`config.mk`:
```
export PLATFORM = asap7
export DESIGN_NAME = if_fetch_seq
export DESIGN_NICKNAME = d
export VERILOG_FILES = /design/src/rtl/if_fetch_seq.sv
export SDC_FILE = /design/constraint.sdc
export NUM_CORES = 1
export LEC_CHECK = 0
export BUFFER_PORTS_ARGS = -buffer_cell BUFx4_ASAP7_75t_R
export CAP_MARGIN = 25
export CORE_AREA = 1 1 19.2 19.4
export CORNER = WC
export CTS_CLUSTER_DIAMETER = 40
export CTS_CLUSTER_SIZE = 10
export DETAILED_ROUTE_END_ITERATION = 10
export DIE_AREA = 0 0 20.2 20.4
export MAX_ROUTING_LAYER = M5
export REMOVE_ABC_BUFFERS = 1
export SLEW_MARGIN = 15
export SYNTH_ARGS = -nofsm -noshare
export SYNTH_HDL_FRONTEND = slang
export SYNTH_SLANG_ARGS = --single-unit
```
`constraint.sdc`:
```
# times in ps, capacitances in fF
create_clock -name clk -period 1140 [get_ports clk]
set_clock_uncertainty 5 [all_clocks]
set_input_delay 228 -clock clk [delete_from_list [all_inputs] [get_ports clk]]
set_output_delay 228 -clock clk [all_outputs]
set_load 1 [all_outputs]
```
`src/rtl/if_fetch_seq.sv`:
```
// Instruction-fetch sequencer: owns the fetch address, issues one outstanding
// imem read at a time, buffers returned words for decode and drives the PC register.
module if_fetch_seq #(
  parameter logic [31:0] RESET_PC = 32'h0040_0000,
  parameter logic [31:0] PC_STEP  = 32'd4
) (
  input  logic        clk,
  input  logic        rst,
  input  logic        redirect,
  input  logic [31:0] redirect_target,
  output logic        imem_req,
  output logic [31:0] imem_addr,
  input  logic        imem_gnt,
  input  logic        imem_rvalid,
  input  logic [31:0] imem_rdata,
  output logic        id_valid,
  output logic [31:0] id_instr,
  output logic [31:0] id_pc,
  input  logic        id_ready,
  output logic        pc_wr,
  output logic [31:0] pc_next,
  output logic        fault,
  output logic [2:0]  dbg_state
);

  // Handshakes: a request is accepted on a cycle with imem_req & imem_gnt, and
  // exactly one imem_rvalid follows later; the decode slot transfers on a cycle
  // with id_valid & id_ready, and id_valid never drops without a transfer except
  // on redirect or reset.
  typedef enum logic [2:0] {
    S_REQ   = 3'd0,
    S_WAIT  = 3'd1,
    S_HOLD  = 3'd2,
    S_DRAIN = 3'd3,
    S_FAULT = 3'd4
  } state_t;

  state_t      state_q, state_d;
  logic [31:0] fetch_pc_q, fetch_pc_d;
  logic [31:0] pc_next_q, pc_next_d;
  logic        pc_wr_q, pc_wr_d;
  logic        id_valid_q, id_valid_d;
  logic [31:0] id_instr_q, id_instr_d;
  logic [31:0] id_pc_q, id_pc_d;
  logic [31:0] hold_instr_q, hold_instr_d;
  logic [31:0] hold_pc_q, hold_pc_d;
  logic        fault_q, fault_d;

  logic        aligned;
  logic [31:0] pc_inc;

  assign aligned = (fetch_pc_q[1:0] == 2'b00);
  assign pc_inc  = fetch_pc_q + PC_STEP;

  assign imem_req  = (state_q == S_REQ) && aligned && !redirect;
  assign imem_addr = fetch_pc_q;
  assign id_valid  = id_valid_q;
  assign id_instr  = id_instr_q;
  assign id_pc     = id_pc_q;
  assign pc_wr     = pc_wr_q;
  assign pc_next   = pc_next_q;
  assign fault     = fault_q;
  assign dbg_state = state_q;

  always_comb begin
    state_d      = state_q;
    fetch_pc_d   = fetch_pc_q;
    pc_next_d    = pc_next_q;
    pc_wr_d      = 1'b0;
    id_valid_d   = id_valid_q;
    id_instr_d   = id_instr_q;
    id_pc_d      = id_pc_q;
    hold_instr_d = hold_instr_q;
    hold_pc_d    = hold_pc_q;
    fault_d      = fault_q;

    if (id_valid_q && id_ready) begin
      id_valid_d = 1'b0;
    end

    if (redirect) begin
      fetch_pc_d = redirect_target;
      pc_next_d  = redirect_target;
      pc_wr_d    = 1'b1;
      id_valid_d = 1'b0;
      fault_d    = 1'b0;
      // A read still in flight must be swallowed before the next request.
      if ((state_q == S_WAIT || state_q == S_DRAIN) && !imem_rvalid) begin
        state_d = S_DRAIN;
      end else begin
        state_d = S_REQ;
      end
    end else begin
      case (state_q)
        S_REQ: begin
          if (!aligned) begin
            state_d = S_FAULT;
            fault_d = 1'b1;
          end else if (imem_gnt) begin
            state_d = S_WAIT;
          end
        end
        S_WAIT: begin
          if (imem_rvalid) begin
            fetch_pc_d = pc_inc;
            pc_next_d  = pc_inc;
            pc_wr_d    = 1'b1;
            if (!id_valid_q || id_ready) begin
              id_valid_d = 1'b1;
              id_instr_d = imem_rdata;
              id_pc_d    = fetch_pc_q;
              state_d    = S_REQ;
            end else begin
              hold_instr_d = imem_rdata;
              hold_pc_d    = fetch_pc_q;
              state_d      = S_HOLD;
            end
          end
        end
        S_HOLD: begin
          if (id_ready) begin
            id_valid_d = 1'b1;
            id_instr_d = hold_instr_q;
            id_pc_d    = hold_pc_q;
            state_d    = S_REQ;
          end
        end
        S_DRAIN: begin
          if (imem_rvalid) begin
            state_d = S_REQ;
          end
        end
        S_FAULT: begin
          state_d = S_FAULT;
        end
        default: begin
          state_d = S_REQ;
        end
      endcase
    end
  end

  always_ff @(posedge clk or posedge rst) begin
    if (rst) begin
      state_q      <= S_REQ;
      fetch_pc_q   <= RESET_PC;
      pc_next_q    <= RESET_PC;
      pc_wr_q      <= 1'b0;
      id_valid_q   <= 1'b0;
      id_instr_q   <= 32'd0;
      id_pc_q      <= 32'd0;
      hold_instr_q <= 32'd0;
      hold_pc_q    <= 32'd0;
      fault_q      <= 1'b0;
    end else begin
      state_q      <= state_d;
      fetch_pc_q   <= fetch_pc_d;
      pc_next_q    <= pc_next_d;
      pc_wr_q      <= pc_wr_d;
      id_valid_q   <= id_valid_d;
      id_instr_q   <= id_instr_d;
      id_pc_q      <= id_pc_d;
      hold_instr_q <= hold_instr_d;
      hold_pc_q    <= hold_pc_d;
      fault_q      <= fault_d;
    end
  end

endmodule

```
==> impl_metrics.csv, run 1 <==
group,metric,value,unit
outcome,status,"complete, no violations",
detailed_routing,wl_m2,1240,um
yosys,synth_top_area_cell,"DFFASRHQNx1",
die,die_w,20.20,um
die,io_pins,205,
detailed_routing,route.m4.wl,211,um
layout,n_fill_cell,1748,
timing,slew_viol_final,0,
clock_network,cts.sinks,166,
yosys,synth_cell_types,27,
clock_network,cts_root_buffer,"BUFx4",
setup_path,startpoint_type,"flop",
run,max-cap-violations,0,
yosys,synth.area.top_cells,"DFFASRHQNx1, OA21x2, NAND2x1",
layout,multi_input_area,55.16,um^2
timing,setup_viol_count_final,0,
detailed_routing,vias,8836,
yosys,synth_warnings,1,
setup_path,crit_chain,"NAND2x1, OR3x1, AO221x2, BUFx3, OA21x2",
timing,final-hold-violation-count,0,
yosys,ys_seq_area_share,48.52,%
die,fp.dieH,20.40,um
yosys,synth_most_common_cell,"DFFASRHQNx1",
setup_path,cp.arrival,842,ps
setup_path,crit_path_top_delay_cell,"AO221x2",
clock_network,cts_setup_buffers,0,
setup_path,cp-end-kind,"flop",
global_routing,grtUsagem2,20.62,%
layout,antenna_cells,0,
layout,seqCellArea,62.93,um^2
global_routing,grt_pass1_wl,4342,um
detailed_routing,wl_m3,1251,um
placement,io_buffers,204,
global_routing,overflow,0,
detailed_routing,vias_per_cell,6.516,
clock_network,clkTransAtPathRegs,27,ps
yosys,synthTopCellsByCount,"DFFASRHQNx1, NAND2x1, OA21x2",
timing,slew_headroom,23.03,%
setup_path,crit_family,"compound AO/OA/AOI/OAI gates",
power,p_per_area,3104,mW/mm^2
detailed_routing,first_pass_iters,4,
timing,max_freq,1.325,GHz
global_routing,gr-usage-m3,15.40,%
global_routing,grt.total_usage,10.76,%
die,die_area,412.1,um^2
detailed_routing,drc_errors,0,
setup_path,path_class,"flop to flop",
clock_network,cts_hold_buf,0,
yosys,syn_area_per_cell,0.1443,um^2
detailed_routing,antenna_left,0,
global_routing,globalRoutem4Util,2.622,%
setup_path,required,1228,ps
clock_network,cts_tree,"built",
setup_path,cp_slowest_stage_delay,197,ps
power,p_leak,1655,nW
timing,layout_min_cycle_time,754.4,ps
global_routing,busiest_layer,"M2",
clock_network,cts_resized,0,
die,rows,67,
clock_network,cts-buffers-inserted,17,
yosys,syn_inst,899,
placement,hpwlAfterDp,1923,um
setup_path,critPathMaxFanout,36,
yosys,synth_top_area_share,48.52,%
detailed_routing,drt-total-wl,2785,um
layout,area_delta_synth_final,24.67,%
detailed_routing,drt_iter0_markers,148,
clock_network,clk_latency,127,ps
detailed_routing,routedWlPerCell,2.054,um
yosys,syn_area,129.7,um^2
layout,nets,1281,
layout,final_util,49.26,%
layout,final_layout_size_suffix_gt1_share,39.77,%
clock_network,h-tree-depth,4,
yosys,synthArstFlopShare,100.0,%
min_path,worstHoldPathType,"flop to flop",
yosys,synth-seq-cells,166,
clock_network,clock_path_buffers,2,
timing,finalCritPeriodShare,66.18,%
die,start_util,39.51,%
setup_path,critical_path_buf_inv_count,1,
power,ir_worst_vdd,0.0009313,V
timing,finalSetupTns,0,ps
global_routing,grt_max_degree,70,
placement,gp_congestion,0.5721,
yosys,synthFlopType,"DFFASRHQNx1",
timing,worstMarginPinSlew,246.3,ps
die,coreArea,328.2,um^2
timing,rsz0062_at_grt,"no",
global_routing,grt_pass1_vias,8198,
[area by class of cell]
cell class              instances  area share, %
inverters                     107          2.949
well taps                     134          2.417
multi-input cells             535          34.11
clock buffers                  24          2.723
flip-flops and latches        166          38.92
repair buffers                218          14.09
tie cells                     166          4.491
clock inverters                 6         0.2976
[metrics by stage]
stage	hold WS (ps)	total power, mW	worst slack [ps]	cell area, um^2	cells
final	97.13	0.5018	385.6	161.7	1356
after global routing	101.5	0.5221	352.5	161.7	1356
after CTS	97.97	0.5059	383.9	160.7	1352
after detailed placement	97.47	0.3929	275.8	155.9	1322
after global placement	97.07	0.3918	283.6	155.9	1322
after floorplan	95.42	0.3214	-100.9	130.0	974
[layer usage]
metal,share of wire [%],up-vias
M7,0,-
M6,0,0
M5,2.9,0
M4,7.6,97
M3,45,422
M2,45,4955
M1,-,3362
[state kept, by name, summed over array words and instances, names as in the netlist]
| signal | count |
|---|---|
| id_pc | 32 |
| pc_next | 32 |
| pc_wr | 1 |
| id_valid | 1 |
| hold_pc_q | 32 |
| dbg_state | 3 |
| id_instr | 32 |
| fault | 1 |
| hold_instr_q | 32 |
[cell usage in the layout (no fill, tap or decap)]
cell	netlist	layout
AO21x1	55	55
BUFx16f	0	2
DFFASRHQNx1	166	166
AOI22x1	1	1
AO31x2	8	8
OA211x2	5	5
BUFx10	0	20
AND4x1	4	4
TIEHIx1	1	166
BUFx5	0	2
OR4x1	13	13
INVx2	2	3
INVx3	0	3
AOI21x1	3	3
BUFx6f	2	4
INVx1	105	103
BUFx3	11	4
AOI211x1	32	32
AO221x2	0	1
OA21x2	131	131
OR5x1	12	12
AND3x1	7	7
BUFx2	77	5
BUFx4	0	205
OR2x2	11	11
OR3x1	20	20
NOR2x1	4	4
INVx4	0	4
AO22x1	1	1
NAND2x1	136	136
XNOR2x2	15	15
AND2x2	63	63
OAI21x1	13	13
[path summary, 6_finish.rpt]
check	from	end	slack [ps]	cells after the start
setup reg to reg	dbg_state[1]	id_instr[0]	386	5
setup / recovery	dbg_state[1]	id_instr[0]	386	5
max in group asynchronous	rst	hold_instr_q[6]	768	5
min in group asynchronous	rst	id_instr[10]	118	2
hold / removal	id_pc[28]	id_pc[28]	97	2
hold reg to reg	id_pc[28]	id_pc[28]	97	2
[power breakdown]
group	total [mW]	internal, mW	switching, mW
logic	0.189	0.111	0.0771
registers	0.200	0.176	0.0227
clock network	0.113	0.0636	0.0493
total	0.502	0.351	0.149
[tightest hold or removal path: stages, from the launching register on]
cell and delay, ps:
DFFASRHQNx1 78, INVx1 16, AO21x1 31
[cell families after synthesis]
family,after synthesis,synth area share [%]
flops,166,48.52
compound gates,250,21.99
buf+inv,197,8.926
xor+xnor,15,1.855
simple gates,270,18.67
other cells,1,0.03373
No activity file was read; power rests on OpenSTA's default activity.
==> run 2, diff against run 1 <==
clock period = 760 ps   (was 1140 ps; I/O delays follow)
==> run 2 against run 1 <==
Global-route usage hardly changed. Register-to-register slack got worse by 170 ps. Utilization about the same. Combinational power is 50% higher. Count of clock-buffer cells in the layout did not move. First-iteration DRC count is 37% higher. Critical path type is now flop to output port. Largest power group unchanged. Highest routed layer unchanged.
==> impl_metrics.csv, run 2 (synthesis results as in run 1) <==
group,metric,value,unit
outcome,status,"complete, no violations",
die,start_util,39.51,%
clock_network,cts-buffers-inserted,17,
global_routing,grt_max_degree,59,
placement,dp_slack,193.7,ps
detailed_routing,drt-total-wl,2806,um
timing,slew_viol_final,0,
timing,layout_min_cycle_time,589.1,ps
power,combPwrFrac,37.4,%
placement,post_dp_cell_area,156.6,um^2
placement,place_inst,1329,
detailed_routing,first_pass_iters,3,
timing,finalCritPeriodShare,77.52,%
clock_network,cts_tree,"built",
global_routing,grt_pass1_vias,8241,
setup_path,crit_chain,"INVx2, OR4x1, INVx1, BUFx4",
min_path,worstHoldPathType,"input pin to flop",
global_routing,grt_pass1_wl,4332,um
placement,gp_congestion,0.5772,
power,p_leak,1653,nW
layout,antenna_cells,0,
timing,setup_viol_count_final,0,
global_routing,grt.total_usage,10.78,%
power,p_per_area,4678,mW/mm^2
power,p_clk_share,23.0,%
layout,nets,1284,
layout,layout_commonest_cell,"BUFx4",
detailed_routing,routedWlPerCell,2.066,um
clock_network,cts_resized,0,
detailed_routing,drt_iter0_markers,203,
setup_path,reg2reg_depth,6,
clock_network,clk_latency,127,ps
layout,stdcell_count,1358,
die,die_w,20.20,um
clock_network,cts_hold_buf,0,
clock_network,cts_setup_buffers,0,
setup_path,startpoint_type,"flop",
power,power,0.7559,mW
layout,n_fill_cell,1778,
setup_path,cp.arrival,432,ps
setup_path,critical_path_buf_inv_count,3,
setup_path,crit_path_top_delay_cell,"DFFASRHQNx1",
setup_path,crit_family,"flip-flops",
setup_path,path_class,"flop to output port",
clock_network,h-tree-depth,4,
setup_path,critPathMaxFanout,7,
setup_path,cp_slowest_stage_delay,129,ps
setup_path,cp-end-kind,"output port",
min_path,hold_depth,2,
clock_network,cts_root_buffer,"BUFx4",
timing,slew_headroom,34.00,%
layout,final_cell_mix,"BUFx4, DFFASRHQNx1, TIEHIx1, NAND2x1, OA21x2",
power,seqPwrFrac,39.6,%
layout,final_layout_size_suffix_gt1_share,39.87,%
timing,max_freq,1.697,GHz
run,max-cap-violations,0,
clock_network,cts.sinks,166,
detailed_routing,antenna_left,0,
placement,io_buffers,204,
power,switching_share,29.70,%
timing,worstMarginPinSlew,211.2,ps
setup_path,cp_num_cells,4,
detailed_routing,vias_per_cell,6.546,
die,rows,67,
detailed_routing,vias,8890,
power,ir_worst_vdd,0.001432,V
timing,final-hold-violation-count,0,
placement,hpwlAfterDp,1933,um
timing,rsz0062_at_grt,"no",
layout,final_area,161.6,um^2
clock_network,clkTransAtPathRegs,28,ps
die,die_area,412.1,um^2
die,fp.dieH,20.40,um
die,io_pins,205,
clock_network,clock_path_buffers,2,
power,intPower,0.5297,mW
layout,area_delta_synth_final,24.59,%
setup_path,required,603,ps
timing,layout_setup_ws,170.9,ps
timing,worst_hold_slack,60.83,ps
die,coreArea,328.2,um^2
global_routing,overflow,0,
power,power_switching,0.2245,mW
layout,seqCellArea,62.93,um^2
layout,multi_input_area,55.16,um^2
detailed_routing,drc_errors,0,
-- run 2: cell type report --
type                    count  area share, %
flip-flops and latches    166          38.95
clock inverters             5         0.2707
inverters                 107          2.951
well taps                 134          2.418
tie cells                 166          4.494
multi-input cells         535          34.14
clock buffers              24          2.806
repair buffers            221          13.98
-- run 2: layer usage --
layer	track usage (%)	routed length (um)	vias up	share of wire, %
M7	-	0	-	0
M6	-	0	0	0
M1	-	-	3367	-
M5	2.115	95	0	3.4
M4	2.802	216	92	7.7
M2	20.66	1252	5004	45
M3	15.21	1242	427	44
-- run 2: final timing paths --
check	start	endpoint	slack (ps)
min in group asynchronous	rst	id_instr[10]	84
worst min-delay path	redirect_target[9]	pc_next[9]	61
max in group asynchronous	rst	hold_pc_q[12]	472
worst max register to register	dbg_state[1]	id_pc[17]	218
worst min register to register	id_pc[26]	id_pc[26]	97
worst max-delay path	dbg_state[1]	imem_req	171
-- run 2: per-stage QoR --
stage	TNS (ps)	util, %
2_1_floorplan	-85674	-
4_1_cts	0	49.23
6_report	0	49.23
3_5_place_dp	0	47.71
3_3_place_gp	0	47.71
5_1_grt	0	49.23
-- run 2: power groups by stage --
stage | logic, mW | registers [mW] | clock network, mW
floorplan | 0.181 | 0.301 | 0
global route | 0.300 | 0.303 | 0.183
global placement | 0.284 | 0.304 | 0
finish | 0.283 | 0.299 | 0.174
CTS | 0.287 | 0.300 | 0.176
detailed placement | 0.286 | 0.303 | 0
==> run 3, diff against run 2 <==
ABC_AREA = 1   (was unset)
CORE_AREA = 1 1 20.7 20.9   (was 1 1 19.2 19.4)
DIE_AREA = 0 0 21.7 21.9   (was 0 0 20.2 20.4)
clock period = 590 ps   (was 760 ps; I/O delays follow)
==> run 3 against run 2 <==
Sequential power is 51% higher. Utilization shrank 1.5 points. Global-route usage increased by 0.35 points. Hold slack worse by 37 ps. Combinational power is 110% higher. Routed wire length up 17%.
==> impl_metrics.csv, run 3 <==
group,metric,value,unit
clock_network,cts_resized,0,
global_routing,overflow,0,
setup_path,crit_family,"buffers and inverters",
detailed_routing,drt_iter0_markers,123,
clock_network,h-tree-depth,4,
detailed_routing,vias,10196,
global_routing,grt_pass1_wl,5152,um
yosys,synth_cell_types,29,
die,die_w,21.70,um
setup_path,critical_path_buf_inv_count,3,
power,power,1.280,mW
timing,slew_headroom,18.70,%
yosys,synth-seq-cells,166,
yosys,ys_seq_area_share,41.21,%
clock_network,cts-buffers-inserted,17,
die,io_pins,205,
outcome,status,"complete, no violations",
placement,hpwlAfterDp,2461,um
setup_path,cp_slowest_stage_delay,113,ps
placement,post_dp_cell_area,179.3,um^2
setup_path,required,674,ps
min_path,worstHoldPathType,"input pin to flop",
detailed_routing,antenna_left,0,
clock_network,cts_tree,"built",
setup_path,crit_chain,"INVx3, AND3x4, NAND2x2, NOR2x2, BUFx2, INVx1, OAI21x1",
clock_network,cts_hold_buf,0,
placement,io_buffers,204,
die,die_area,475.2,um^2
layout,final_layout_size_suffix_gt1_share,27.48,%
layout,antenna_cells,0,
timing,slew_viol_final,0,
yosys,synth_top_area_cell,"DFFASRHQNx1",
setup_path,startpoint_type,"flop",
clock_network,cts_setup_buffers,0,
die,rows,73,
detailed_routing,vias_per_cell,6.470,
clock_network,cts_root_buffer,"BUFx4",
timing,layout_min_cycle_time,518.2,ps
yosys,synthArstFlopShare,100.0,%
yosys,synthFlopType,"DFFASRHQNx1",
layout,layout_commonest_cell,"NAND2x1",
timing,finalSetupTns,0,ps
run,max-cap-violations,0,
setup_path,cp-end-kind,"flop",
die,fp.dieH,21.90,um
timing,worstMarginPinSlew,260.2,ps
layout,final_cell_mix,"NAND2x1, BUFx4, OAI21x1, DFFASRHQNx1, TIEHIx1",
timing,max_freq,1.930,GHz
layout,nets,1487,
timing,finalCritPeriodShare,87.84,%
yosys,synth_comb_area_leader,"simple AND/OR/NAND/NOR gates",
placement,gp_congestion,0.5902,
yosys,synthTopCellsByCount,"NAND2x1, DFFASRHQNx1, OAI21x1",
yosys,synth_top_area_share,41.21,%
timing,setup_viol_count_final,0,
clock_network,clock_path_buffers,2,
yosys,synth_fa_ha_area_share,0,%
global_routing,grt.total_usage,11.13,%
timing,final-hold-violation-count,0,
setup_path,cp.arrival,602,ps
global_routing,grt_pass1_vias,9518,
power,p_per_area,6925,mW/mm^2
layout,final_area,184.8,um^2
detailed_routing,first_pass_iters,6,
detailed_routing,drc_errors,0,
setup_path,crit_path_top_delay_cell,"DFFASRHQNx1",
yosys,synth_xor_area_share,1.260,%
yosys,synth_warnings,1,
timing,worst_hold_slack,23.76,ps
timing,rsz0062_at_grt,"no",
clock_network,clkTransAtPathRegs,25,ps
die,start_util,39.42,%
clock_network,cts.sinks,166,
global_routing,grt_max_degree,67,
yosys,syn_inst,1098,
yosys,synth.area.top_cells,"DFFASRHQNx1, NAND2x1, OAI21x1",
yosys,synth-compound-area-share,20.71,%
detailed_routing,routedWlPerCell,2.076,um
setup_path,critPathMaxFanout,21,
layout,area_delta_synth_final,21.01,%
power,ir_worst_vdd,0.002325,V
detailed_routing,drt-total-wl,3272,um
yosys,syn_area,152.7,um^2
clock_network,clk_latency,128,ps
yosys,syn_area_per_cell,0.1391,um^2
setup_path,rrSetupSlack,72,ps
die,coreArea,387.4,um^2
layout,final_util,47.70,%
yosys,synth-simple-area-share,26.93,%
setup_path,path_class,"flop to flop",
yosys,synth_most_common_cell,"NAND2x1",
power,p_leak,1773,nW
run 3: cell types whose count changed in the layout (fill, tap and decap cells not counted), moves of 15 or more:
cell	before	now
OAI21x1	13	166
OR3x1	20	1
XNOR2x2	15	0
AND2x2	63	10
AOI211x1	32	0
NAND3x1	0	66
OA21x2	131	87
AO21x1	55	18
NAND2x1	136	261
NOR2x1	4	59
run 3: layout make-up:
| cell class | count | area [um^2] |
|---|---|---|
| flip-flops and latches | 166 | 62.93 |
| clock buffers | 27 | 5.103 |
| tie cells | 166 | 7.261 |
| inverters | 120 | 5.380 |
| repair buffers | 239 | 24.82 |
| fillers | 2050 | 202.6 |
| clock inverters | 5 | 0.3645 |
| multi-input cells | 707 | 74.69 |
| well taps | 146 | 4.257 |
run 3: worst min-delay path, cell delays in order:
cell     delay (ps)
BUFx4            35
AOI22x1          16
OAI21x1          12
run 3: through the flow:
step	std cells	worst slack, ps
2_1_floorplan	1159	-1417
3_3_place_gp	1544	81.23
3_5_place_dp	1544	73.35
4_1_cts	1576	69.43
5_1_grt	1576	49.35
6_report	1576	71.76
run 3: report_power, final:
| part | internal (mW) | total (mW) | switching (mW) |
|---|---|---|---|
| clock network | 0.141 | 0.238 | 0.0974 |
| logic | 0.273 | 0.590 | 0.316 |
| registers | 0.391 | 0.452 | 0.0598 |
run 3: cell families (layout without fill, tap and decap cells):
| logic type | count (synthesis) | count (layout) |
|---|---|---|
| compound gates | 286 | 286 |
| other cells | 1 | 166 |
| simple gates | 409 | 409 |
| buf+inv | 224 | 391 |
| xor+xnor | 12 | 12 |
| flops | 166 | 166 |
run 3: routing by layer:
layer	track usage (%)	wire length, um	share of wire [%]
M2	20.20	1376	42
M3	16.81	1588	49
M4	2.237	191	5.8
M5	2.669	116	3.5
M6	-	0	0
M7	-	0	0
run 3: path summary, 6_finish.rpt:
| kind | from | end | cells past startpoint |
|---|---|---|---|
| setup / recovery | dbg_state[0] | pc_next[17] | 7 |
| hold / removal | redirect_target[5] | pc_next[5] | 3 |
| setup reg to reg | dbg_state[0] | pc_next[17] | 7 |
| hold reg to reg | hold_instr_q[17] | hold_instr_q[17] | 1 |
| max in group asynchronous | rst | hold_instr_q[5] | 3 |
| min in group asynchronous | rst | id_instr[27] | 2 |
